Note: the PDK is modified. The flow below ran on IHP SG13G2 with a modified .lib file, in which the cells' delays, pin capacitances and power were randomly rescaled. The results are therefore not those of the original IHP SG13G2. The other PDK files (.lef, .gds, wire RC) are unchanged.

## config.mk

```make
export PLATFORM = ihp-sg13g2
export DESIGN_NAME = lsu_cache_adapter
export DESIGN_NICKNAME = d
export VERILOG_FILES = /design/src/rtl/cache_pkg.sv /design/src/rtl/be_merge.sv /design/src/rtl/lsu_cache_adapter.sv
export SDC_FILE = /design/constraint.sdc
export NUM_CORES = 1
export LEC_CHECK = 0
export BUFFER_PORTS_ARGS = -buffer_cell sg13g2_buf_2
export CAP_MARGIN = 20
export CORE_MARGIN = 20
export CORE_UTILIZATION = 30
export DETAILED_ROUTE_END_ITERATION = 10
export LIB_FILES = /design/modified/sg13g2_stdcell_typ_1p20V_25C.lib
export PLACE_DENSITY = 0.58
export SETUP_SLACK_MARGIN = 0.02
export SLEW_MARGIN = 10
export SYNTH_ARGS = -nofsm -noshare
export SYNTH_HDL_FRONTEND = slang
export SYNTH_SLANG_ARGS = --single-unit
```

## constraint.sdc

```tcl
create_clock -name clk -period 2.7 [get_ports clk]
set_input_delay 0.27 -clock clk [delete_from_list [all_inputs] [get_ports clk]]
set_output_delay 0.27 -clock clk [all_outputs]
set_load 0.01 [all_outputs]
```

## src/rtl/cache_pkg.sv

```systemverilog
// Shared definitions for the LSU-to-cache adapter and anything that talks to
// the downstream cache: request type encodings, adapter state enumeration and
// the word-address mask.
package cache_pkg;

    // Downstream cache request kinds, as seen on cache_req_type_o.
    typedef enum logic [1:0] {
        CACHE_READ  = 2'b00,
        CACHE_WRITE = 2'b01,
        CACHE_FLUSH = 2'b10
    } cache_type_e;

    // Adapter control states. Every *_ISSUE state is a single-cycle request
    // strobe; every *_WAIT state waits for the cache to report completion.
    typedef enum logic [3:0] {
        IDLE,
        RD_ISSUE,
        RD_WAIT,
        MRG_ISSUE,
        MRG_WAIT,
        WR_ISSUE,
        WR_WAIT,
        FL_ISSUE,
        FL_WAIT
    } adapter_state_e;

    // The cache only accepts word-aligned addresses.
    localparam logic [31:0] ADDR_WORD_MASK = 32'hFFFF_FFFC;
    localparam logic [3:0]  BE_FULL        = 4'hF;
    localparam logic [3:0]  BE_NONE        = 4'h0;

endpackage

```

## src/rtl/be_merge.sv

```systemverilog
// Byte-enable merge for partial stores.
// Ports:
//   be_i       : byte enables of the store (bit k covers byte k)
//   new_word_i : store data from the core
//   old_word_i : current memory word returned by the cache
//   merged_o   : per byte, new data where enabled, otherwise old data
module be_merge (
    input  logic [3:0]  be_i,
    input  logic [31:0] new_word_i,
    input  logic [31:0] old_word_i,
    output logic [31:0] merged_o
);

    // NOTE: every signal written in always_comb gets a value on every path
    // (here a default first), otherwise synthesis infers a latch.
    always_comb begin
        merged_o = old_word_i;
        for (int k = 0; k < 4; k++) begin
            if (be_i[k]) begin
                merged_o[8*k +: 8] = new_word_i[8*k +: 8];
            end
        end
    end

endmodule

```

## src/rtl/lsu_cache_adapter.sv

```systemverilog
// Adapter between a core load/store port plus a single-word flush port and a
// request/done style cache. Reads and full-word writes map to one cache
// request; partial writes become a read followed by a merged full-word write;
// a store with no byte enables completes without touching the cache.
// The cache shares this block's reset net; at the top level the cache sees
// the inverted (active-high) polarity of reset_n.
// Ports:
//   clk, reset_n          : clock, asynchronous active-low reset
//   data_*_i / data_*_o   : core request, grant, response pulse and read data
//   flush_*_i / flush_*_o : flush request, grant and completion pulse
//   cache_req_*_o         : downstream request address/data/type and strobe
//   cache_O_data_i        : downstream read data, valid with cache_req_done_i
//   cache_req_done_i      : downstream completion, honoured only in *_WAIT
module lsu_cache_adapter
    import cache_pkg::*;
#(
    parameter bit FLUSH_PRIORITY = 1'b0  // 0: data wins a tie in IDLE, 1: flush wins
) (
    input  logic        clk,
    input  logic        reset_n,

    input  logic        data_req_i,
    input  logic [31:0] data_addr_i,
    input  logic        data_we_i,
    input  logic [3:0]  data_be_i,
    input  logic [31:0] data_wdata_i,
    output logic        data_gnt_o,
    output logic        data_rvalid_o,
    output logic [31:0] data_rdata_o,

    input  logic        flush_req_i,
    input  logic [31:0] flush_addr_i,
    output logic        flush_gnt_o,
    output logic        flush_done_o,

    output logic [31:0] cache_req_addr_o,
    output logic [31:0] cache_req_data_o,
    output logic [1:0]  cache_req_type_o,
    output logic        cache_req_do_o,
    input  logic [31:0] cache_O_data_i,
    input  logic        cache_req_done_i
);

    adapter_state_e r_state;
    adapter_state_e w_next_state;

    logic [31:0] r_addr;
    logic        r_we;
    logic [3:0]  r_be;
    logic [31:0] r_wdata;
    logic [31:0] r_req_data;
    cache_type_e r_req_type;
    logic [31:0] r_rdata;
    logic        r_rvalid;
    logic        r_flush_done;

    logic        w_data_win;
    logic        w_flush_win;
    logic        w_data_gnt;
    logic        w_flush_gnt;
    logic [31:0] w_merged;

    // Arbitration between simultaneous data and flush requests.
    assign w_data_win  = data_req_i  && (!FLUSH_PRIORITY || !flush_req_i);
    assign w_flush_win = flush_req_i && ( FLUSH_PRIORITY || !data_req_i);

    // Grants are combinational so a new request can be taken in the same
    // cycle that the previous response pulse is shown.
    assign w_data_gnt  = reset_n && (r_state == IDLE) && w_data_win;
    assign w_flush_gnt = reset_n && (r_state == IDLE) && w_flush_win;

    be_merge u_be_merge (
        .be_i       (r_be),
        .new_word_i (r_wdata),
        .old_word_i (cache_O_data_i),
        .merged_o   (w_merged)
    );

    // NOTE: sequential state is updated with non-blocking assignments only,
    // so every flop samples pre-edge values regardless of statement order.
    always_ff @(posedge clk or negedge reset_n) begin
        if (!reset_n) begin
            r_state <= IDLE;
        end else begin
            r_state <= w_next_state;
        end
    end

    always_comb begin
        w_next_state = r_state;
        case (r_state)
            IDLE: begin
                if (w_data_gnt) begin
                    if (!data_we_i) begin
                        w_next_state = RD_ISSUE;
                    end else if (data_be_i == BE_FULL) begin
                        w_next_state = WR_ISSUE;
                    end else if (data_be_i != BE_NONE) begin
                        w_next_state = MRG_ISSUE;
                    end
                    // An empty store stays in IDLE and answers next cycle.
                end else if (w_flush_gnt) begin
                    w_next_state = FL_ISSUE;
                end
            end
            RD_ISSUE:  w_next_state = RD_WAIT;
            MRG_ISSUE: w_next_state = MRG_WAIT;
            WR_ISSUE:  w_next_state = WR_WAIT;
            FL_ISSUE:  w_next_state = FL_WAIT;
            RD_WAIT:   if (cache_req_done_i) w_next_state = IDLE;
            MRG_WAIT:  if (cache_req_done_i) w_next_state = WR_ISSUE;
            WR_WAIT:   if (cache_req_done_i) w_next_state = IDLE;
            FL_WAIT:   if (cache_req_done_i) w_next_state = IDLE;
            default:   w_next_state = IDLE;
        endcase
    end

    // Request registers only change on a grant or at the end of the merge
    // read, so address/data/type stay stable for the whole cache transaction.
    // NOTE: no memories here; every flop is reset because the outputs must
    // read as zero while reset_n is low.
    always_ff @(posedge clk or negedge reset_n) begin
        if (!reset_n) begin
            r_addr       <= '0;
            r_we         <= 1'b0;
            r_be         <= '0;
            r_wdata      <= '0;
            r_req_data   <= '0;
            r_req_type   <= CACHE_READ;
            r_rdata      <= '0;
            r_rvalid     <= 1'b0;
            r_flush_done <= 1'b0;
        end else begin
            r_rvalid     <= 1'b0;
            r_flush_done <= 1'b0;

            if (w_data_gnt) begin
                r_addr     <= data_addr_i & ADDR_WORD_MASK;
                r_we       <= data_we_i;
                r_be       <= data_be_i;
                r_wdata    <= data_wdata_i;
                r_req_data <= data_wdata_i;
                // Partial stores start with a read of the old word.
                r_req_type <= (data_we_i && (data_be_i == BE_FULL)) ? CACHE_WRITE : CACHE_READ;
                if (data_we_i && (data_be_i == BE_NONE)) begin
                    r_rvalid <= 1'b1;
                end
            end else if (w_flush_gnt) begin
                r_addr     <= flush_addr_i & ADDR_WORD_MASK;
                r_req_data <= '0;
                r_req_type <= CACHE_FLUSH;
            end

            if (cache_req_done_i) begin
                case (r_state)
                    RD_WAIT: begin
                        if (!r_we) begin
                            r_rdata <= cache_O_data_i;
                        end
                        r_rvalid <= 1'b1;
                    end
                    MRG_WAIT: begin
                        r_req_data <= w_merged;
                        r_req_type <= CACHE_WRITE;
                    end
                    WR_WAIT: r_rvalid     <= 1'b1;
                    FL_WAIT: r_flush_done <= 1'b1;
                    default: ;
                endcase
            end
        end
    end

    assign data_gnt_o       = w_data_gnt;
    assign flush_gnt_o      = w_flush_gnt;
    assign data_rvalid_o    = r_rvalid;
    assign data_rdata_o     = r_rdata;
    assign flush_done_o     = r_flush_done;
    assign cache_req_addr_o = r_addr;
    assign cache_req_data_o = r_req_data;
    assign cache_req_type_o = r_req_type;
    assign cache_req_do_o   = (r_state == RD_ISSUE)  || (r_state == MRG_ISSUE) ||
                              (r_state == WR_ISSUE)  || (r_state == FL_ISSUE);

endmodule

```

## ihp-sg13g2_excerpts/config.mk

```make
# Some lines of ihp-sg13g2/config.mk
# The design's config.mk overrides what is set with ?=.
export DONT_USE_CELLS += \
sg13g2_lgcp_1 \
sg13g2_sighold \
sg13g2_slgcp_1 \
sg13g2_dfrbp_2
export IO_PLACER_V ?= Metal2
export IO_PLACER_H ?= Metal3
export CORE_MARGIN ?= 17.5
export PLACE_DENSITY ?= 0.65
export MIN_ROUTING_LAYER    ?= Metal2
export MAX_ROUTING_LAYER    ?= Metal5
```

## ihp-sg13g2_excerpts/tech.lef

```lef
# Some lines of ihp-sg13g2/lef/sg13g2_tech.lef
LAYER Metal2
  TYPE ROUTING ;
  DIRECTION VERTICAL ;
  PITCH 0.48 ;
  WIDTH 0.20 ;
END Metal2
LAYER Metal3
  TYPE ROUTING ;
  DIRECTION HORIZONTAL ;
  PITCH 0.42 ;
  WIDTH 0.20 ;
END Metal3
LAYER Metal4
  TYPE ROUTING ;
  DIRECTION VERTICAL ;
  PITCH 0.48 ;
  WIDTH 0.20 ;
END Metal4
LAYER Metal5
  TYPE ROUTING ;
  DIRECTION HORIZONTAL ;
  PITCH 0.42 ;
  WIDTH 0.20 ;
END Metal5
# Some lines of ihp-sg13g2/lef/sg13g2_stdcell.lef
SITE CoreSite
  CLASS CORE ;
  SIZE 0.48 BY 3.78 ;
END CoreSite
```

## ihp-sg13g2_excerpts/setRC.tcl

```tcl
# Some lines of ihp-sg13g2/setRC.tcl
# kohm/um and pF/um, for estimates until the routed wires are extracted.
set_layer_rc -layer Metal2 -resistance 2.53519E-03 -capacitance 1.69121E-04
set_layer_rc -layer Metal3 -resistance 1.54329E-03 -capacitance 1.82832E-04
set_layer_rc -layer Metal4 -resistance 6.31424E-04 -capacitance 1.66454E-04
set_layer_rc -layer Metal5 -resistance 6.84051E-04 -capacitance 8.57431E-05
set_wire_rc -signal -resistance 2.07259E-03 -capacitance 1.73072E-04
set_wire_rc -clock -resistance 2.48603E-03 -capacitance 1.44812E-04
```

## ihp-sg13g2_excerpts/modified/cells.lib

```liberty
/* modified .lib: these are not the original PDK's values */
/* An excerpt, not the whole library; the values are the modified ones that the flow read. Cells:
   for some kinds of gate, the type with the most total area after synthesis of the first run. It
   also covers part of the worst setup path after layout of the first run. Some of that path's arcs
   have their delay table, with only the index points near the path's slews and loads. Further
   tables are examples, with their first few index points only. Everything else is left out. */
/* /design/modified/sg13g2_stdcell_typ_1p20V_25C.lib (modified) */
library (sg13g2_stdcell_typ_1p20V_25C) {
  delay_model : table_lookup;
  capacitive_load_unit (1,pf);
  leakage_power_unit : "1pW";
  time_unit : "1ns";
  voltage_unit : "1V";
  nom_voltage : 1.2;
  power_lut_template (POWER_7x7ds1) {
    variable_1 : input_transition_time;
    variable_2 : total_output_net_capacitance;
  }
  lu_table_template (TIMING_DELAY_7x7ds1) {
    variable_1 : input_net_transition;
    variable_2 : total_output_net_capacitance;
  }
  power_lut_template (passive_POWER_7x1ds1) {
    variable_1 : input_transition_time;
  }
  cell (sg13g2_a221oi_1) {
    area : 14.5152;
    cell_leakage_power : 89.9779;
    pin (Y) {
      direction : "output";
      function : "!((A1*A2)+(B1*B2)+C1)";
      max_capacitance : 0.3;
      timing () {
        related_pin : "A1";
        timing_sense : negative_unate;
        timing_type : combinational;
        cell_rise (TIMING_DELAY_7x7ds1) {
          index_1 ("0.0186, 0.0966, 0.174");
          index_2 ("0.001, 0.0234");
          values ( \
            "0.0939752, 0.270468", \
            "0.118921, 0.297264", \
            "0.136234, 0.317463" \
          );
        }
      }
      internal_power () {
        related_pin : "C1";
        rise_power (POWER_7x7ds1) {
          index_1 ("0.0186, 0.0966, 0.174");
          index_2 ("0.001, 0.0234");
          values ( \
            "0.00626022, 0.0067851", \
            "0.00601953, 0.00638365", \
            "0.00624563, 0.00639197" \
          );
        }
      }
    }
    pin (A1) {
      direction : "input";
      capacitance : 0.00370819;
    }
    pin (A2) {
      direction : "input";
      capacitance : 0.00375309;
    }
    pin (B1) {
      direction : "input";
      capacitance : 0.00365566;
    }
    pin (B2) {
      direction : "input";
      capacitance : 0.00377574;
    }
    pin (C1) {
      direction : "input";
      capacitance : 0.00356988;
    }
  }
  cell (sg13g2_and2_1) {
    area : 9.072;
    cell_leakage_power : 107.336;
    pin (X) {
      direction : "output";
      function : "(A*B)";
      max_capacitance : 0.3;
      timing () {
        related_pin : "A";
        timing_sense : positive_unate;
        timing_type : combinational;
        cell_rise (TIMING_DELAY_7x7ds1) {
          index_1 ("0.0186, 0.0966, 0.174");
          index_2 ("0.001, 0.0234, 0.039");
          values ( \
            "0.0749162, 0.152643, 0.202027", \
            "0.111291, 0.190117, 0.239415", \
            "0.13516, 0.21492, 0.264474" \
          );
        }
      }
    }
    pin (A) {
      direction : "input";
      capacitance : 0.00256799;
    }
    pin (B) {
      direction : "input";
      capacitance : 0.00256148;
    }
  }
  cell (sg13g2_buf_2) {
    area : 9.072;
    pin (X) {
      direction : "output";
      function : "A";
      max_capacitance : 0.6;
      timing () {
        related_pin : "A";
        timing_sense : positive_unate;
        timing_type : combinational;
        cell_rise (TIMING_DELAY_7x7ds1) {
          index_1 ("0.174, 0.3294");
          index_2 ("0.001, 0.0468");
          values ( \
            "0.195437, 0.316112", \
            "0.253635, 0.38133" \
          );
        }
        cell_fall (TIMING_DELAY_7x7ds1) {
          index_1 ("0.0966, 0.174, 0.3294");
          index_2 ("0.0468, 0.078, 0.1296");
          values ( \
            "0.265847, 0.324318, 0.419675", \
            "0.308606, 0.36733, 0.46267", \
            "0.372366, 0.430994, 0.526227" \
          );
        }
      }
    }
    pin (A) {
      direction : "input";
      capacitance : 0.00267165;
    }
  }
  cell (sg13g2_buf_8) {
    area : 23.5872;
    cell_leakage_power : 782.74;
    pin (X) {
      direction : "output";
      function : "A";
      max_capacitance : 2.4;
    }
    pin (A) {
      direction : "input";
      capacitance : 0.0087371;
    }
  }
  cell (sg13g2_dfrbpq_1) {
    area : 48.9888;
    cell_leakage_power : 428.833;
    pin (Q) {
      direction : "output";
      function : "IQ";
      max_capacitance : 0.3;
      timing () {
        related_pin : "CLK";
        timing_sense : non_unate;
        timing_type : rising_edge;
        cell_fall (TIMING_DELAY_7x7ds1) {
          index_1 ("0.0186, 0.0966");
          index_2 ("0.001, 0.0234, 0.039");
          values ( \
            "0.214456, 0.290674, 0.338786", \
            "0.266733, 0.343126, 0.391428" \
          );
        }
      }
    }
    pin (CLK) {
      direction : "input";
      capacitance : 0.0034344;
      internal_power () {
        rise_power (passive_POWER_7x1ds1) {
          index_1 ("0.0186, 0.0966, 0.174");
          values ( \
            "0.012041, 0.0116199, 0.0116487" \
          );
        }
      }
    }
    pin (D) {
      direction : "input";
      capacitance : 0.00176033;
    }
    pin (RESET_B) {
      direction : "input";
      capacitance : 0.00630746;
    }
    ff (IQ,IQN) {
      clear : "RESET_B'";
      clocked_on : "CLK";
      next_state : "D";
    }
  }
  cell (sg13g2_inv_1) {
    area : 5.4432;
    cell_leakage_power : 72.4537;
    pin (Y) {
      direction : "output";
      function : "!(A)";
      max_capacitance : 0.3;
      timing () {
        related_pin : "A";
        timing_sense : negative_unate;
        timing_type : combinational;
        cell_rise (TIMING_DELAY_7x7ds1) {
          index_1 ("0.0186, 0.0966");
          index_2 ("0.001, 0.0234");
          values ( \
            "0.0250889, 0.103574", \
            "0.0485967, 0.155402" \
          );
        }
      }
    }
    pin (A) {
      direction : "input";
      capacitance : 0.00278143;
    }
  }
  cell (sg13g2_mux2_1) {
    area : 18.144;
    cell_leakage_power : 211.852;
    pin (X) {
      direction : "output";
      function : "(!S*A0)+(S*A1)";
      max_capacitance : 0.3;
      timing () {
        related_pin : "A0";
        timing_sense : positive_unate;
        timing_type : combinational;
        cell_rise (TIMING_DELAY_7x7ds1) {
          index_1 ("0.0186, 0.0966");
          index_2 ("0.001, 0.0234, 0.039");
          values ( \
            "0.0692086, 0.131073, 0.169959", \
            "0.100319, 0.162475, 0.201445" \
          );
        }
      }
      internal_power () {
        related_pin : "S";
        rise_power (POWER_7x7ds1) {
          index_1 ("0.0186, 0.0966, 0.174");
          index_2 ("0.001, 0.0234");
          values ( \
            "0.0148859, 0.0155101", \
            "0.0147361, 0.0153286", \
            "0.0146849, 0.0151614" \
          );
        }
      }
    }
    pin (A0) {
      direction : "input";
      capacitance : 0.00269713;
    }
    pin (A1) {
      direction : "input";
      capacitance : 0.00279807;
    }
    pin (S) {
      direction : "input";
      capacitance : 0.0048988;
    }
  }
  cell (sg13g2_nand2b_1) {
    area : 9.072;
    cell_leakage_power : 82.3155;
    pin (Y) {
      direction : "output";
      function : "!(!A_N*B)";
      max_capacitance : 0.3;
    }
    pin (A_N) {
      direction : "input";
      capacitance : 0.00219734;
    }
    pin (B) {
      direction : "input";
      capacitance : 0.00296486;
    }
  }
  cell (sg13g2_nand3_1) {
    area : 9.072;
    pin (Y) {
      direction : "output";
      function : "!(A*B*C)";
      max_capacitance : 0.3;
      timing () {
        related_pin : "C";
        timing_sense : negative_unate;
        timing_type : combinational;
        cell_fall (TIMING_DELAY_7x7ds1) {
          index_1 ("0.174, 0.3294");
          index_2 ("0.001, 0.0234");
          values ( \
            "0.0938957, 0.235172", \
            "0.115854, 0.277703" \
          );
        }
      }
    }
    pin (A) {
      direction : "input";
      capacitance : 0.00282217;
    }
    pin (B) {
      direction : "input";
      capacitance : 0.0029493;
    }
    pin (C) {
      direction : "input";
      capacitance : 0.00291959;
    }
  }
  cell (sg13g2_nor2_1) {
    area : 7.2576;
    cell_leakage_power : 62.1926;
    pin (Y) {
      direction : "output";
      function : "!(A+B)";
      max_capacitance : 0.3;
    }
    pin (A) {
      direction : "input";
      capacitance : 0.00364882;
    }
    pin (B) {
      direction : "input";
      capacitance : 0.00350287;
    }
  }
  cell (sg13g2_nor2_2) {
    area : 10.8864;
    pin (Y) {
      direction : "output";
      function : "!(A+B)";
      max_capacitance : 0.3;
      timing () {
        related_pin : "B";
        timing_sense : negative_unate;
        timing_type : combinational;
        cell_rise (TIMING_DELAY_7x7ds1) {
          index_1 ("0.0186, 0.0966, 0.174");
          index_2 ("0.0234, 0.039");
          values ( \
            "0.128119, 0.187018", \
            "0.171882, 0.232103", \
            "0.208481, 0.274028" \
          );
        }
      }
    }
    pin (A) {
      direction : "input";
      capacitance : 0.00696398;
    }
    pin (B) {
      direction : "input";
      capacitance : 0.00672518;
    }
  }
  cell (sg13g2_nor4_2) {
    area : 21.7728;
    pin (Y) {
      direction : "output";
      function : "!(A+B+C+D)";
      max_capacitance : 0.6;
      timing () {
        related_pin : "A";
        timing_sense : negative_unate;
        timing_type : combinational;
        cell_rise (TIMING_DELAY_7x7ds1) {
          index_1 ("0.0966, 0.174");
          index_2 ("0.001, 0.0468");
          values ( \
            "0.176291, 0.531635", \
            "0.197775, 0.556834" \
          );
        }
      }
    }
    pin (A) {
      direction : "input";
      capacitance : 0.00691066;
    }
    pin (B) {
      direction : "input";
      capacitance : 0.00686059;
    }
    pin (C) {
      direction : "input";
      capacitance : 0.00680647;
    }
    pin (D) {
      direction : "input";
      capacitance : 0.00664076;
    }
  }
  cell (sg13g2_o21ai_1) {
    area : 9.072;
    cell_leakage_power : 129.173;
    pin (Y) {
      direction : "output";
      function : "!((A1+A2)*B1)";
      max_capacitance : 0.3;
      timing () {
        related_pin : "A1";
        timing_sense : negative_unate;
        timing_type : combinational;
        cell_rise (TIMING_DELAY_7x7ds1) {
          index_1 ("0.0186, 0.0966");
          index_2 ("0.001, 0.0234, 0.039");
          values ( \
            "0.100262, 0.33544, 0.496476", \
            "0.143022, 0.384048, 0.545508" \
          );
        }
      }
    }
    pin (A1) {
      direction : "input";
      capacitance : 0.00418072;
    }
    pin (A2) {
      direction : "input";
      capacitance : 0.00414234;
    }
    pin (B1) {
      direction : "input";
      capacitance : 0.00397994;
    }
  }
  cell (sg13g2_or3_1) {
    area : 12.7008;
    cell_leakage_power : 138.992;
    pin (X) {
      direction : "output";
      function : "(A+B+C)";
      max_capacitance : 0.3;
      timing () {
        related_pin : "A";
        timing_sense : positive_unate;
        timing_type : combinational;
        cell_rise (TIMING_DELAY_7x7ds1) {
          index_1 ("0.0186, 0.0966, 0.174");
          index_2 ("0.001, 0.0234");
          values ( \
            "0.0632653, 0.129553", \
            "0.103333, 0.170007", \
            "0.130574, 0.198319" \
          );
        }
      }
    }
    pin (A) {
      direction : "input";
      capacitance : 0.00285365;
    }
    pin (B) {
      direction : "input";
      capacitance : 0.00278039;
    }
    pin (C) {
      direction : "input";
      capacitance : 0.00264339;
    }
  }
  cell (sg13g2_tielo) {
    area : 7.2576;
    cell_leakage_power : 52.0632;
    pin (L_LO) {
      direction : "output";
      function : "0";
    }
  }
  cell (sg13g2_xnor2_1) {
    area : 14.5152;
    cell_leakage_power : 101.279;
    pin (Y) {
      direction : "output";
      function : "!(A^B)";
      max_capacitance : 0.3;
      timing () {
        related_pin : "A";
        timing_sense : non_unate;
        timing_type : combinational;
        cell_rise (TIMING_DELAY_7x7ds1) {
          index_1 ("0.0186, 0.0966");
          index_2 ("0.001, 0.0234");
          values ( \
            "0.0620116, 0.212513", \
            "0.0934091, 0.249185" \
          );
        }
      }
    }
    pin (A) {
      direction : "input";
      capacitance : 0.00624019;
    }
    pin (B) {
      direction : "input";
      capacitance : 0.00564802;
    }
  }
}
```

# results with the modified .lib
The excerpt's cells in the synthesized netlist of the first run
{"cell": "dfrbpq_1", "count": 139, "total_area_um2": 6809.4}
{"cell": "mux2_1", "count": 127, "total_area_um2": 2304.3}
{"cell": "a221oi_1", "count": 34, "total_area_um2": 493.5}
{"cell": "o21ai_1", "count": 39, "total_area_um2": 353.8}
{"cell": "nand2b_1", "count": 33, "total_area_um2": 299.4}
{"cell": "buf_8", "count": 11, "total_area_um2": 259.5}
{"cell": "buf_2", "count": 12, "total_area_um2": 108.9}
{"cell": "nor2_1", "count": 7, "total_area_um2": 50.8}
{"cell": "inv_1", "count": 9, "total_area_um2": 49.0}
{"cell": "nor4_2", "count": 2, "total_area_um2": 43.5}
{"cell": "nand3_1", "count": 4, "total_area_um2": 36.3}
{"cell": "xnor2_1", "count": 1, "total_area_um2": 14.5}
{"cell": "or3_1", "count": 1, "total_area_um2": 12.7}
{"cell": "and2_1", "count": 1, "total_area_um2": 9.1}
{"cell": "tielo", "count": 1, "total_area_um2": 7.3}
{"cell": "other types (11)", "count": 73, "total_area_um2": 671.3}
{"cell": "all cells", "count": 494, "total_area_um2": 11523.2}

Worst setup path after layout of the first run, arc by arc
With extracted wires. A load is pins plus wire; the timer also models wire resistance, so a delay can differ from the table's value at that load.
{"block": "layout_path_start", "path_kind": "flip-flop to output port", "launch_clock_arrival_ns": 0.6812}
{"cell": "dfrbpq_1", "pins": "CLK->Q", "edges": "rise->fall", "input_wire_delay_ns": 0.0000, "input_slew_ns": 0.0464, "fanout": 6, "output_load_pF": 0.0368, "cell_delay_ns": 0.3504}
{"cell": "nor4_2", "pins": "A->Y", "edges": "fall->rise", "input_wire_delay_ns": 0.0003, "input_slew_ns": 0.1639, "fanout": 4, "output_load_pF": 0.0163, "cell_delay_ns": 0.3144}
{"cell": "nand3_1", "pins": "C->Y", "edges": "rise->fall", "input_wire_delay_ns": 0.0002, "input_slew_ns": 0.2589, "fanout": 2, "output_load_pF": 0.0076, "cell_delay_ns": 0.1512}
{"cell": "buf_2", "pins": "A->X", "edges": "fall->fall", "input_wire_delay_ns": 0.0001, "input_slew_ns": 0.0968, "fanout": 7, "output_load_pF": 0.0552, "cell_delay_ns": 0.2807}
{"cell": "nor2_2", "pins": "B->Y", "edges": "fall->rise", "input_wire_delay_ns": 0.0002, "input_slew_ns": 0.1556, "fanout": 2, "output_load_pF": 0.0281, "cell_delay_ns": 0.2185}
{"cell": "buf_2", "pins": "A->X", "edges": "rise->rise", "input_wire_delay_ns": 0.0013, "input_slew_ns": 0.1883, "fanout": 1, "output_load_pF": 0.0167, "cell_delay_ns": 0.2423}
{"block": "layout_path_end", "arrival_time_ns": 2.2411, "t_required_ns": 2.4300, "setup_slack_ns": 0.1889}

# results with the modified .lib
==> results of run 1 <==
-- layout make-up --
type	instances	area (um2)	area share
clock buffer	60	1660	0.0948
inverter	10	59.9	0.00341
multi-input combinational	299	4090	0.233
sequential	139	6810	0.388
tie	2	14.5	0.000827
timing repair buffer	449	4920	0.280
-- per-layer routing --
layer   GRT usage  up-vias  share of wire
Metal1          -     2835              -
Metal2      0.176     2544           0.54
Metal3      0.118       68           0.45
Metal4    0.00103        2          0.012
Metal5          0        -        0.00042
-- sequential cells by signal, indices dropped and copies added, names as in the netlist --
name / count
data_rvalid_o: 1
flush_done_o: 1
data_rdata_o: 32
r_state: 4
cache_req_data_o: 32
r_be: 4
r_wdata: 32
cache_req_type_o: 2
cache_req_addr_o: 30
r_we: 1
-- what timing repair did --
item	4_1_cts	5_1_grt
endpoints found under the setup margin	2	1
gates resized for setup	1	1
pin swaps	1	0
setup buffers	1	0
hold endpoints to repair	136	0
hold buffers	132	0
-- worst reg2reg max path, delay by kind of cell, from the launching register on --
kind	cells	stage delay, ps
buffers and inverters	3	1250
flip-flops	1	350
multiplexers	1	160
AND/OR/NAND/NOR	2	530
-- power groups by stage --
| stage | sequential, W | clock, W | combinational, W |
|---|---|---|---|
| 2_1_floorplan | 0.00496 | 0 | 0.00198 |
| 3_3_place_gp | 0.00495 | 0 | 0.00321 |
| 3_5_place_dp | 0.00495 | 0 | 0.00324 |
| 4_1_cts | 0.00491 | 0.00436 | 0.00347 |
| 5_1_grt | 0.00500 | 0.00447 | 0.00370 |
| 6_report | 0.00491 | 0.00431 | 0.00346 |
-- cells in the mapped netlist --
cell,instances
sg13g2_dfrbpq_1,139
sg13g2_mux2_1,127
sg13g2_o21ai_1,39
sg13g2_a21oi_1,34
sg13g2_a221oi_1,34
sg13g2_nand2b_1,33
sg13g2_buf_1,18
sg13g2_buf_2,12
sg13g2_buf_8,11
sg13g2_inv_1,9
sg13g2_nor2_1,7
sg13g2_nand4_1,5
sg13g2_buf_4,4
sg13g2_nand3_1,4
sg13g2_a21o_1,3
sg13g2_nand2_1,3
sg13g2_nor3_1,2
sg13g2_nor4_2,2
sg13g2_a22oi_1,1
sg13g2_and2_1,1
sg13g2_inv_4,1
sg13g2_nor4_1,1
sg13g2_or2_1,1
sg13g2_or3_1,1
sg13g2_tielo,1
sg13g2_xnor2_1,1
-- per-stage QoR --
| stage | cells | util | hold slack [ps] |
|---|---|---|---|
| 6_report | 959 | 0.466 | 51.2 |
| 2_1_floorplan | 495 | - | 365 |
| 5_1_grt | 959 | 0.466 | 37.5 |
| 3_5_place_dp | 766 | 0.365 | 378 |
| 3_3_place_gp | 766 | 0.365 | 377 |
| 4_1_cts | 959 | 0.466 | 23.0 |
-- final timing paths --
path,endpoint,cells past startpoint
setup / recovery,flush_gnt_o,5
hold / removal,r_state[2]$_DFFE_PN0P_,6
hold reg to reg,r_wdata[13]$_DFFE_PN0P_,1
setup reg to reg,cache_req_addr_o[7]$_DFFE_PN0P_,6
max in group asynchronous,cache_req_data_o[24]$_DFF_PN0_,4
min in group asynchronous,r_wdata[3]$_DFFE_PN0P_,2
-- cell families after synthesis --
family	after synthesis	share of synthesized area
flops	139	0.591
mux	127	0.200
compound gates	111	0.105
simple gates	60	0.0491
buf+inv	55	0.0535
xor+xnor	1	0.00126
other cells	1	0.000630
==> results.txt, run 1 <==
----------------------------------------------------
[Global routing]
  Largest net degree at the start of global routing ... 17
  Antenna violations before repair ... 0
  Total global routing track utilization ... 0.0723
  Global-route wire length before repair ... 45200 um
  Overflow left after global routing ... 0
  Number of global-route vias before repair ... 6042

[Power and ir drop]
  Net Sw Power ... 0.00232 W
  Pint ... 0.0104 W
  Switching share of total power ... 0.182
  Peak VDD IR ... 12.3 mV
  Reg power frac ... 0.387
  PwrDens ... 723 nW/um2
  Final total power ... 0.0127 W
  Proportion of power drawn by combinational gates ... 0.273
  Clock power share ... 0.340
  Static power due to leakage ... 1320 nW

[Route]
  Detailed-route wire length per cell ... 31.9 um
  1st-iter DRT viols ... 274
  Post-detailed-route count of antenna-violating nets ... 0
  DR WL Metal4 ... 382 um
  Routed wire length ... 30600 um
  Via density per instance ... 5.68
  Metal3 wirelength from detailed routing ... 13800 um
  Detailed-routing wirelength on Metal2 ... 16400 um
  Remaining routing DRC violations ... 0
  1st-pass router iterations ... 4
  DR vias ... 5449

[Critical path]
  Worst Path Required ... 2430 ps
  CP max stage cell ... sg13g2_dfrbpq_1
  Cell chain of the critical path ... nor4_2 > nand3_1 > buf_2 > nor2_2 > buf_2
  Category of the critical setup timing path ... flop to primary output
  Critical path capture point type ... primary output
  Largest stage delay, worst path ... 350 ps
  Largest fanout on the critical path ... 7
  Kind of cell adding the most delay to the critical path ... simple AND/OR/NAND/NOR gates
  Most common cell on crit path ... sg13g2_buf_2
  Worst Setup Start Kind ... flop
  Startpoint of the worst-slack reg-to-reg timing path ... r_state[0]$_DFFE_PN0P_
  Arrival time of the worst setup path ... 2240 ps
  CP Launch Point ... r_state[0]$_DFFE_PN0P_
  Critical path buffer and inverter count ... 2
  R2R setup slack ... 240 ps

[Logic synthesis]
  Synthesized instance count ... 494
  Post-synth top area share ... 0.591
  Number of warning messages in the yosys log ... 1
  Post-Syn Area per Cell ... 23.3 um2
  Unique cell type count in the Yosys netlist ... 26
  Portion of the post-synthesis area used by sequential elements ... 0.591
  Area of the mapped netlist ... 11500 um2
  Synth top area cells ... sg13g2_dfrbpq_1 (59%), sg13g2_mux2_1 (20%), sg13g2_a221oi_1 (4.3%)
  Yosys reg bits ... 139
  Biggest area consumer among synthesized cells ... sg13g2_dfrbpq_1

[Clocking]
  Cts bufs inserted ... 49
  Clock transition time at the flip-flop clock pins of the worst setup and hold paths ... 50 ps
  CTS tree ... built
  H-tree level count ... 5
  CTS Root Buffer Type ... sg13g2_buf_8
  CTS sink cnt ... 139
  Number of buffers between clock root and the deepest sink ... 3
  Worst skew pair latency ... 690 ps

[Timing]
  Setup violations, final ... 0
  Max-fanout violation count ... 1
  Final worst-path cycle share ... 0.930
  Relative slew slack ... 0.820
  Number of failing hold endpoints at the final stage ... 0
  Max Clk Rate ... 0.398 GHz
  Summed negative setup slack over all endpoints ... 0 ps
  Transition time of the tightest slew-check pin ... 450 ps
  Setup skew after layout ... 13.6 ps
  Setup repair after global routing missed its margin ... no
  Post-layout worst setup margin ... 189 ps
  Final count of pins violating max slew ... 0
  Time the final worst path needs with I/O delays and setup ... 2510 ps

[Floorplan]
  Die Outline Area ... 55700 um2
  Total number of placement rows ... 51
  Starting utilization of the core area ... 0.306
  Core box area ... 37700 um2
  Die Y-Extent ... 236 um
  Number of well taps ... 0
  Horizontal die dimension ... 236 um
  Top-level I/O count ... 241

[Final layout]
  Number of filler cells placed in the layout ... 2061
  Commonest cells after routing, fill and taps aside ... sg13g2_buf_2 (242), sg13g2_dfrbpq_1 (139), sg13g2_dlygate4sd3_1 (132)
  Commonest non-fill, non-tap cell in the layout ... sg13g2_buf_2
  Area Growth Syn to Fin ... 52.4%
  Final nets ... 1088
  Ant diodes ... 0
  Design area ... 17600 um2
  Share of cells above drive strength 1 ... 0.321

[Placed design]
  Final weighted congestion in routability-driven placement ... 0.594
  Placement Setup Slack ... 443 ps
  Post-placement cell area ... 13700 um2
  Detailed placement HPWL ... 21700 um
  Port buffer count ... 234

[Run status]
  Violated checks ... fanout limit
  Outcome ... complete, but fails checks

[Job]
  Max cap viols ... 0

[Worst hold path]
  Worst min-delay path class ... input port to flop
  Hold Crit Start ... flush_req_i

----------------------------------------------------
Power figures use the tool's default switching activity.
==> inputs of run 2 (changes only) <==
--- a/config.mk
+++ b/config.mk
@@ -7,11 +7,13 @@
 export LEC_CHECK = 0
 export BUFFER_PORTS_ARGS = -buffer_cell sg13g2_buf_2
 export CAP_MARGIN = 20
+export CELL_PAD_IN_SITES_DETAIL_PLACEMENT = 2
+export CELL_PAD_IN_SITES_GLOBAL_PLACEMENT = 2
 export CORE_MARGIN = 20
 export CORE_UTILIZATION = 30
 export DETAILED_ROUTE_END_ITERATION = 10
 export LIB_FILES = /design/modified/sg13g2_stdcell_typ_1p20V_25C.lib
-export PLACE_DENSITY = 0.58
+export PLACE_DENSITY = 0.78
 export SETUP_SLACK_MARGIN = 0.02
 export SLEW_MARGIN = 10
 export SYNTH_ARGS = -nofsm -noshare
# results with the modified .lib
==> results.txt, run 2 (synthesis gave the netlist of run 1 again) <==
----------------------------------------------------
[Run status]
  Outcome ... complete, but fails checks
  Violated checks ... fanout limit

[Timing]
  Number of failing hold endpoints at the final stage ... 0 (unchanged)
  Final worst-path cycle share ... 0.954 (+0.0238)
  Setup repair after global routing missed its margin ... yes
  Summed negative setup slack over all endpoints ... 0 ps (unchanged)
  Setup violations, final ... 0 (unchanged)
  Post-layout worst setup margin ... 125 ps (-64.4 ps)
  Relative slew slack ... 0.789 (-0.0312)
  Setup skew after layout ... 23.2 ps (+9.63 ps)
  Time the final worst path needs with I/O delays and setup ... 2580 ps (+64.4 ps)
  Max Clk Rate ... 0.388 GHz (-2.5%)
  Transition time of the tightest slew-check pin ... 529 ps (+78.3 ps)
  Final count of pins violating max slew ... 0 (unchanged)
  Max-fanout violation count ... 1 (unchanged)

[Critical path]
  Arrival time of the worst setup path ... 3070 ps (+830 ps)
  Critical path buffer and inverter count ... 3 (+1)
  Largest stage delay, worst path ... 630 ps (+280 ps)
  Worst Path Required ... 3200 ps (+770 ps)
  Cell chain of the critical path ... nor4_2 > nand3_1 > buf_2 > buf_1 > mux2_1 > dlygate4sd3_1
  Largest fanout on the critical path ... 8 (+1)
  R2R setup slack ... 120 ps (-120 ps)
  Number of stages on the worst setup path ... 6 (+1)
  CP Launch Point ... r_state[0]$_DFFE_PN0P_
  Startpoint of the worst-slack reg-to-reg timing path ... r_state[0]$_DFFE_PN0P_
  Capturing point of the worst reg2reg path ... cache_req_addr_o[4]$_DFFE_PN0P_
  CP max stage cell ... sg13g2_dlygate4sd3_1
  Category of the critical setup timing path ... flop to flop
  Worst Reg-to-Reg Cells ... 6 (unchanged)
  Worst Setup Start Kind ... flop
  Critical path capture point type ... flop
  Kind of cell adding the most delay to the critical path ... buffers and inverters

[Power and ir drop]
  PwrDens ... 747 nW/um2 (+3.3%)
  Static power due to leakage ... 1300 nW (-1.2%)
  Peak VDD IR ... 9.92 mV (-19%)

[Placed design]
  Final weighted congestion in routability-driven placement ... 0.573 (-3.5%)
  Port buffer count ... 234 (unchanged)
  Detailed placement HPWL ... 23800 um (+9.8%)
  Placement Setup Slack ... 457 ps (+13.8 ps)

[Floorplan]
  Horizontal die dimension ... 236 um (unchanged)
  Die Y-Extent ... 236 um (unchanged)
  Number of well taps ... 0 (unchanged)
  Core box area ... 37700 um2 (unchanged)
  Total number of placement rows ... 51 (unchanged)
  Die Outline Area ... 55700 um2 (unchanged)
  Top-level I/O count ... 241 (unchanged)
  Starting utilization of the core area ... 0.306 (unchanged)

[Clocking]
  Number of buffers between clock root and the deepest sink ... 3 (unchanged)
  CTS Root Buffer Type ... sg13g2_buf_8
  Worst skew pair latency ... 690 ps (about the same)
  Number of buffers added for setup after CTS ... 0 (-1)
  CTS sink cnt ... 139 (unchanged)
  Clock transition time at the flip-flop clock pins of the worst setup and hold paths ... 50 ps (about the same)
  CTS tree ... built
  Cts bufs inserted ... 49 (unchanged)
  H-tree level count ... 5 (unchanged)

[Final layout]
  Commonest non-fill, non-tap cell in the layout ... sg13g2_buf_2
  Storage element area ... 6810 um2 (unchanged)
  Area Growth Syn to Fin ... 52.2%
  Final nets ... 1085 (-0.28%)
  Number of filler cells placed in the layout ... 2227 (+8.1%)
  Ant diodes ... 0 (unchanged)
  Total area of multi-input combinational cells ... 4090 um2 (unchanged)
  Commonest cells after routing, fill and taps aside ... sg13g2_buf_2 (243), sg13g2_dfrbpq_1 (139), sg13g2_dlygate4sd3_1 (131)
  Share of cells above drive strength 1 ... 0.324 (+0.00310)

[Route]
  1st-iter DRT viols ... 286 (+4.4%)
  Remaining routing DRC violations ... 0 (unchanged)
  DR WL Metal4 ... 683 um (+79%)
  Metal3 wirelength from detailed routing ... 14500 um (+4.8%)
  Detailed-routing wirelength on Metal2 ... 21900 um (+34%)
  Post-detailed-route count of antenna-violating nets ... 0 (unchanged)
  Via density per instance ... 5.96 (+4.9%)
  1st-pass router iterations ... 4 (unchanged)
  Routed wire length ... 37100 um (+21%)
  DR vias ... 5699 (+4.6%)
  Detailed-route wire length per cell ... 38.8 um (+22%)

[Job]
  Max cap viols ... 0 (unchanged)

[Global routing]
  Global-route wire length before repair ... 53900 um (+19%)
  Overflow left after global routing ... 0 (unchanged)
  Number of global-route vias before repair ... 6460 (+6.9%)
  Largest net degree at the start of global routing ... 17 (unchanged)
  Antenna violations before repair ... 0 (unchanged)
  Total global routing track utilization ... 0.0873 (+0.0150)

[Worst hold path]
  Number of stages on the worst hold path ... 6 (unchanged)
  Worst Hold Path EP ... r_state[2]$_DFFE_PN0P_
  Hold Crit Start ... flush_req_i
  Worst min-delay path class ... input port to flop

----------------------------------------------------
## run 2: cell count changes in the layout (fill, tap and decap cells not counted)
cell / before / now
sg13g2_buf_1: 73 / 69
sg13g2_buf_2: 242 / 243
sg13g2_buf_4: 12 / 13
sg13g2_dlygate4sd3_1: 132 / 131
## run 2: worst max-delay path by stage
stage	endpoint	slack, ps
CTS	data_gnt_o	40
finish	cache_req_addr_o[4]$_DFFE_PN0P_	120
global route	cache_req_addr_o[26]$_DFFE_PN0P_	10
detailed placement	cache_req_addr_o[16]$_DFFE_PN0P_	460
global placement	cache_req_addr_o[12]$_DFFE_PN0P_	500
floorplan	cache_req_data_o[25]$_DFF_PN0_	1040
## run 2: repair_timing
action | 4_1_cts | 5_1_grt
pin swaps | 0 | 1
endpoints found under the hold margin | 135 | 0
gates resized for setup | 2 | 6
setup endpoints to repair | 1 | 12
hold buffers | 131 | 0
## run 2: per-stage QoR
stage / power (W) / instances / utilization / area, um2 / hold slack (ps)
finish: 0.0131 / 956 / 0.466 / 17500 / 52.6
detailed placement: 0.00824 / 765 / 0.364 / 13700 / 378
global placement: 0.00816 / 765 / 0.364 / 13700 / 376
CTS: 0.0130 / 956 / 0.465 / 17500 / 28.9
floorplan: 0.00694 / 495 / - / 11500 / 365
global route: 0.0136 / 956 / 0.466 / 17500 / 65.7
## run 2: cell type report
cell class                 count  share of cell area
sequential                   139               0.388
timing repair buffer         446               0.279
multi-input combinational    299               0.233
clock buffer                  60              0.0949
inverter                      10             0.00341
tie                            2            0.000828
## run 2: worst register-to-register path: stages (launching register included)
cell and delay, ps:
sg13g2_dfrbpq_1 370, sg13g2_nor4_2 320, sg13g2_nand3_1 280, sg13g2_buf_2 350
sg13g2_buf_1 300, sg13g2_mux2_1 150, sg13g2_dlygate4sd3_1 630
## run 2: power by group
group	switching [W]	total (W)	internal (W)
registers	0.000420	0.00495	0.00453
clock network	0.000867	0.00435	0.00348
logic	0.00126	0.00379	0.00254
total	0.00255	0.0131	0.0105
## run 2: layer usage
| layer | part of all wire | track usage | vias up |
|---|---|---|---|
| Metal1 | - | - | 2842 |
| Metal2 | 0.59 | 0.237 | 2792 |
| Metal3 | 0.39 | 0.122 | 65 |
| Metal4 | 0.018 | 0.00324 | 0 |
| Metal5 | 0 | 0 | - |
==> inputs of run 3 (changes only) <==
--- a/config.mk
+++ b/config.mk
@@ -14,6 +14,7 @@
 export DETAILED_ROUTE_END_ITERATION = 10
 export LIB_FILES = /design/modified/sg13g2_stdcell_typ_1p20V_25C.lib
 export PLACE_DENSITY = 0.78
+export RECOVER_POWER = 50
 export SETUP_SLACK_MARGIN = 0.02
 export SLEW_MARGIN = 10
 export SYNTH_ARGS = -nofsm -noshare
# results with the modified .lib
==> results.txt, run 3 (synthesis gave the netlist of run 1 again) <==
----------------------------------------------------
[Clocking]
  Clock transition time at the flip-flop clock pins of the worst setup and hold paths ... 50 ps (about the same)
  H-tree level count ... 5 (unchanged)
  CTS sink cnt ... 139 (unchanged)
  Worst skew pair latency ... 690 ps (about the same)
  CTS Root Buffer Type ... sg13g2_buf_8
  CTS tree ... built
  Number of buffers between clock root and the deepest sink ... 3 (unchanged)
  Cts bufs inserted ... 49 (unchanged)

[Placed design]
  Number of placed instances, taps included ... 765 (unchanged)
  Placement Setup Slack ... 457 ps (unchanged)
  Final weighted congestion in routability-driven placement ... 0.573 (unchanged)
  Port buffer count ... 234 (unchanged)
  Detailed placement HPWL ... 23800 um (unchanged)

[Timing]
  Setup violations, final ... 0 (unchanged)
  Summed negative setup slack over all endpoints ... 0 ps (unchanged)
  Max Clk Rate ... 0.390 GHz (+0.33%)
  Final count of pins violating max slew ... 0 (unchanged)
  Transition time of the tightest slew-check pin ... 533 ps (+4.34 ps)
  Final worst-path cycle share ... 0.951 (-0.00313)
  Setup skew after layout ... 22.3 ps (-0.925 ps)
  Relative slew slack ... 0.787 (-0.00173)
  Time the final worst path needs with I/O delays and setup ... 2570 ps (-8.44 ps)
  Setup repair after global routing missed its margin ... yes
  Number of failing hold endpoints at the final stage ... 0 (unchanged)
  Max-fanout violation count ... 1 (unchanged)
  Post-layout worst setup margin ... 133 ps (+8.44 ps)

[Final layout]
  Total area of multi-input combinational cells ... 4090 um2 (unchanged)
  Storage element area ... 6810 um2 (unchanged)
  Final non-filler cell total ... 956 (unchanged)
  Number of filler cells placed in the layout ... 2262 (+1.6%)
  Area Growth Syn to Fin ... 51.0%
  Commonest non-fill, non-tap cell in the layout ... sg13g2_buf_2
  Ant diodes ... 0 (unchanged)
  Commonest cells after routing, fill and taps aside ... sg13g2_buf_2 (167), sg13g2_buf_1 (145), sg13g2_dfrbpq_1 (139)
  Final nets ... 1085 (unchanged)
  Share of cells above drive strength 1 ... 0.245 (-0.0795)
  Util after Layout ... 0.462 (-0.00366)

[Global routing]
  Total global routing track utilization ... 0.0873 (unchanged)
  Number of global-route vias before repair ... 6460 (unchanged)
  Global-route wire length before repair ... 53900 um (unchanged)
  Antenna violations before repair ... 0 (unchanged)
  Largest net degree at the start of global routing ... 17 (unchanged)
  Overflow left after global routing ... 0 (unchanged)

[Route]
  1st-pass router iterations ... 5 (+1)
  Remaining routing DRC violations ... 0 (unchanged)
  1st-iter DRT viols ... 301 (+5.2%)
  Post-detailed-route count of antenna-violating nets ... 0 (unchanged)
  Via density per instance ... 5.94 (-0.30%)
  DR WL Metal4 ... 713 um (+4.4%)
  DR vias ... 5682 (-0.30%)
  Metal3 wirelength from detailed routing ... 14500 um (+0.17%)
  Top routing layer in use ... Metal4
  Routed wire length ... 37000 um (-0.14%)
  Detailed-route wire length per cell ... 38.8 um (-0.14%)
  Detailed-routing wirelength on Metal2 ... 21800 um (-0.48%)

[Power and ir drop]
  Clock power share ... 0.337 (+0.005)
  Net Sw Power ... 0.00253 W (-0.58%)
  Peak VDD IR ... 12.6 mV (+27%)
  Switching share of total power ... 0.196 (+0.00188)
  Pint ... 0.0104 W (-1.8%)
  Proportion of power drawn by combinational gates ... 0.280 (-0.010)
  Static power due to leakage ... 1300 nW (-0.13%)
  Reg power frac ... 0.383 (+0.005)
  PwrDens ... 741 nW/um2 (-0.76%)

[Critical path]
  Largest fanout on the critical path ... 8 (unchanged)
  Arrival time of the worst setup path ... 3060 ps (about the same)
  Critical path capture point type ... flop
  Worst Path Required ... 3190 ps (about the same)
  Category of the critical setup timing path ... flop to flop
  Worst Setup Start Kind ... flop

[Worst hold path]
  Worst min-delay path class ... input port to flop

[Run status]
  Outcome ... complete, but fails checks
  Violated checks ... fanout limit

[Job]
  Max cap viols ... 0 (unchanged)

[Floorplan]
  Number of well taps ... 0 (unchanged)
  Core box area ... 37700 um2 (unchanged)
  Total number of placement rows ... 51 (unchanged)
  Starting utilization of the core area ... 0.306 (unchanged)
  Die Outline Area ... 55700 um2 (unchanged)
  Horizontal die dimension ... 236 um (unchanged)
  Top-level I/O count ... 241 (unchanged)
  Die Y-Extent ... 236 um (unchanged)

----------------------------------------------------
==> run 3: cell count changes in the layout (fill, tap and decap cells not counted) <==
cell / before / now
sg13g2_buf_2: 243 / 167
sg13g2_buf_1: 69 / 145
==> run 3: through the flow <==
| stage | total power (W) | hold WS [ps] | cell area (um2) |
|---|---|---|---|
| 2_1_floorplan | 0.00694 | 365 | 11500 |
| 3_3_place_gp | 0.00816 | 376 | 13700 |
| 3_5_place_dp | 0.00824 | 378 | 13700 |
| 4_1_cts | 0.0130 | 28.9 | 17500 |
| 5_1_grt | 0.0134 | 65.7 | 17400 |
| 6_report | 0.0129 | 56.6 | 17400 |
==> run 3: power by group through the flow <==
stage	sequential, W	combinational (W)	clock [W]
2_1_floorplan	0.00496	0.00198	0
3_3_place_gp	0.00493	0.00322	0
3_5_place_dp	0.00495	0.00329	0
4_1_cts	0.00492	0.00372	0.00437
5_1_grt	0.00503	0.00386	0.00449
6_report	0.00494	0.00361	0.00434
==> run 3: layer usage <==
layer,vias to the layer above,track usage
Metal2,2782,0.237
Metal5,-,0
Metal3,64,0.122
Metal1,2836,-
Metal4,0,0.00324
==> run 3: worst paths after layout <==
kind                                         startpoint                         endpoint  slack, ps  depth (start not counted)
max in group asynchronous                       reset_n           r_wdata[8]$_DFFE_PN0P_       1030                          5
worst min-delay path                        flush_req_i           r_state[2]$_DFFE_PN0P_         60                          6
min in group asynchronous                       reset_n           r_state[3]$_DFFE_PN0P_        360                          2
worst max register to register   r_state[0]$_DFFE_PN0P_  cache_req_addr_o[4]$_DFFE_PN0P_        130                          6
worst max-delay path             r_state[0]$_DFFE_PN0P_  cache_req_addr_o[4]$_DFFE_PN0P_        130                          6
worst min register to register  r_wdata[18]$_DFFE_PN0P_          r_wdata[18]$_DFFE_PN0P_        390                          1
==> run 3: worst max-delay path, stage by stage, from the launching register on <==
cell                  delay, ps
sg13g2_dfrbpq_1             370
sg13g2_nor4_2               320
sg13g2_nand3_1              280
sg13g2_buf_2                350
sg13g2_buf_1                290
sg13g2_mux2_1               150
sg13g2_dlygate4sd3_1        630
==> run 3: final cells by class <==
class | count | share of cell area
inverters | 10 | 0.00344
repair buffers | 446 | 0.274
multi-input cells | 299 | 0.235
clock buffers | 60 | 0.0956
flip-flops and latches | 139 | 0.391
tie cells | 2 | 0.000834
==> run 3: timing repair <==
action	4_1_cts	5_1_grt
hold endpoints to repair	135	0
endpoints found under the setup margin	1	12
setup buffers	0	0
hold buffers	131	0
gates resized for setup	2	6
pin swaps	0	1
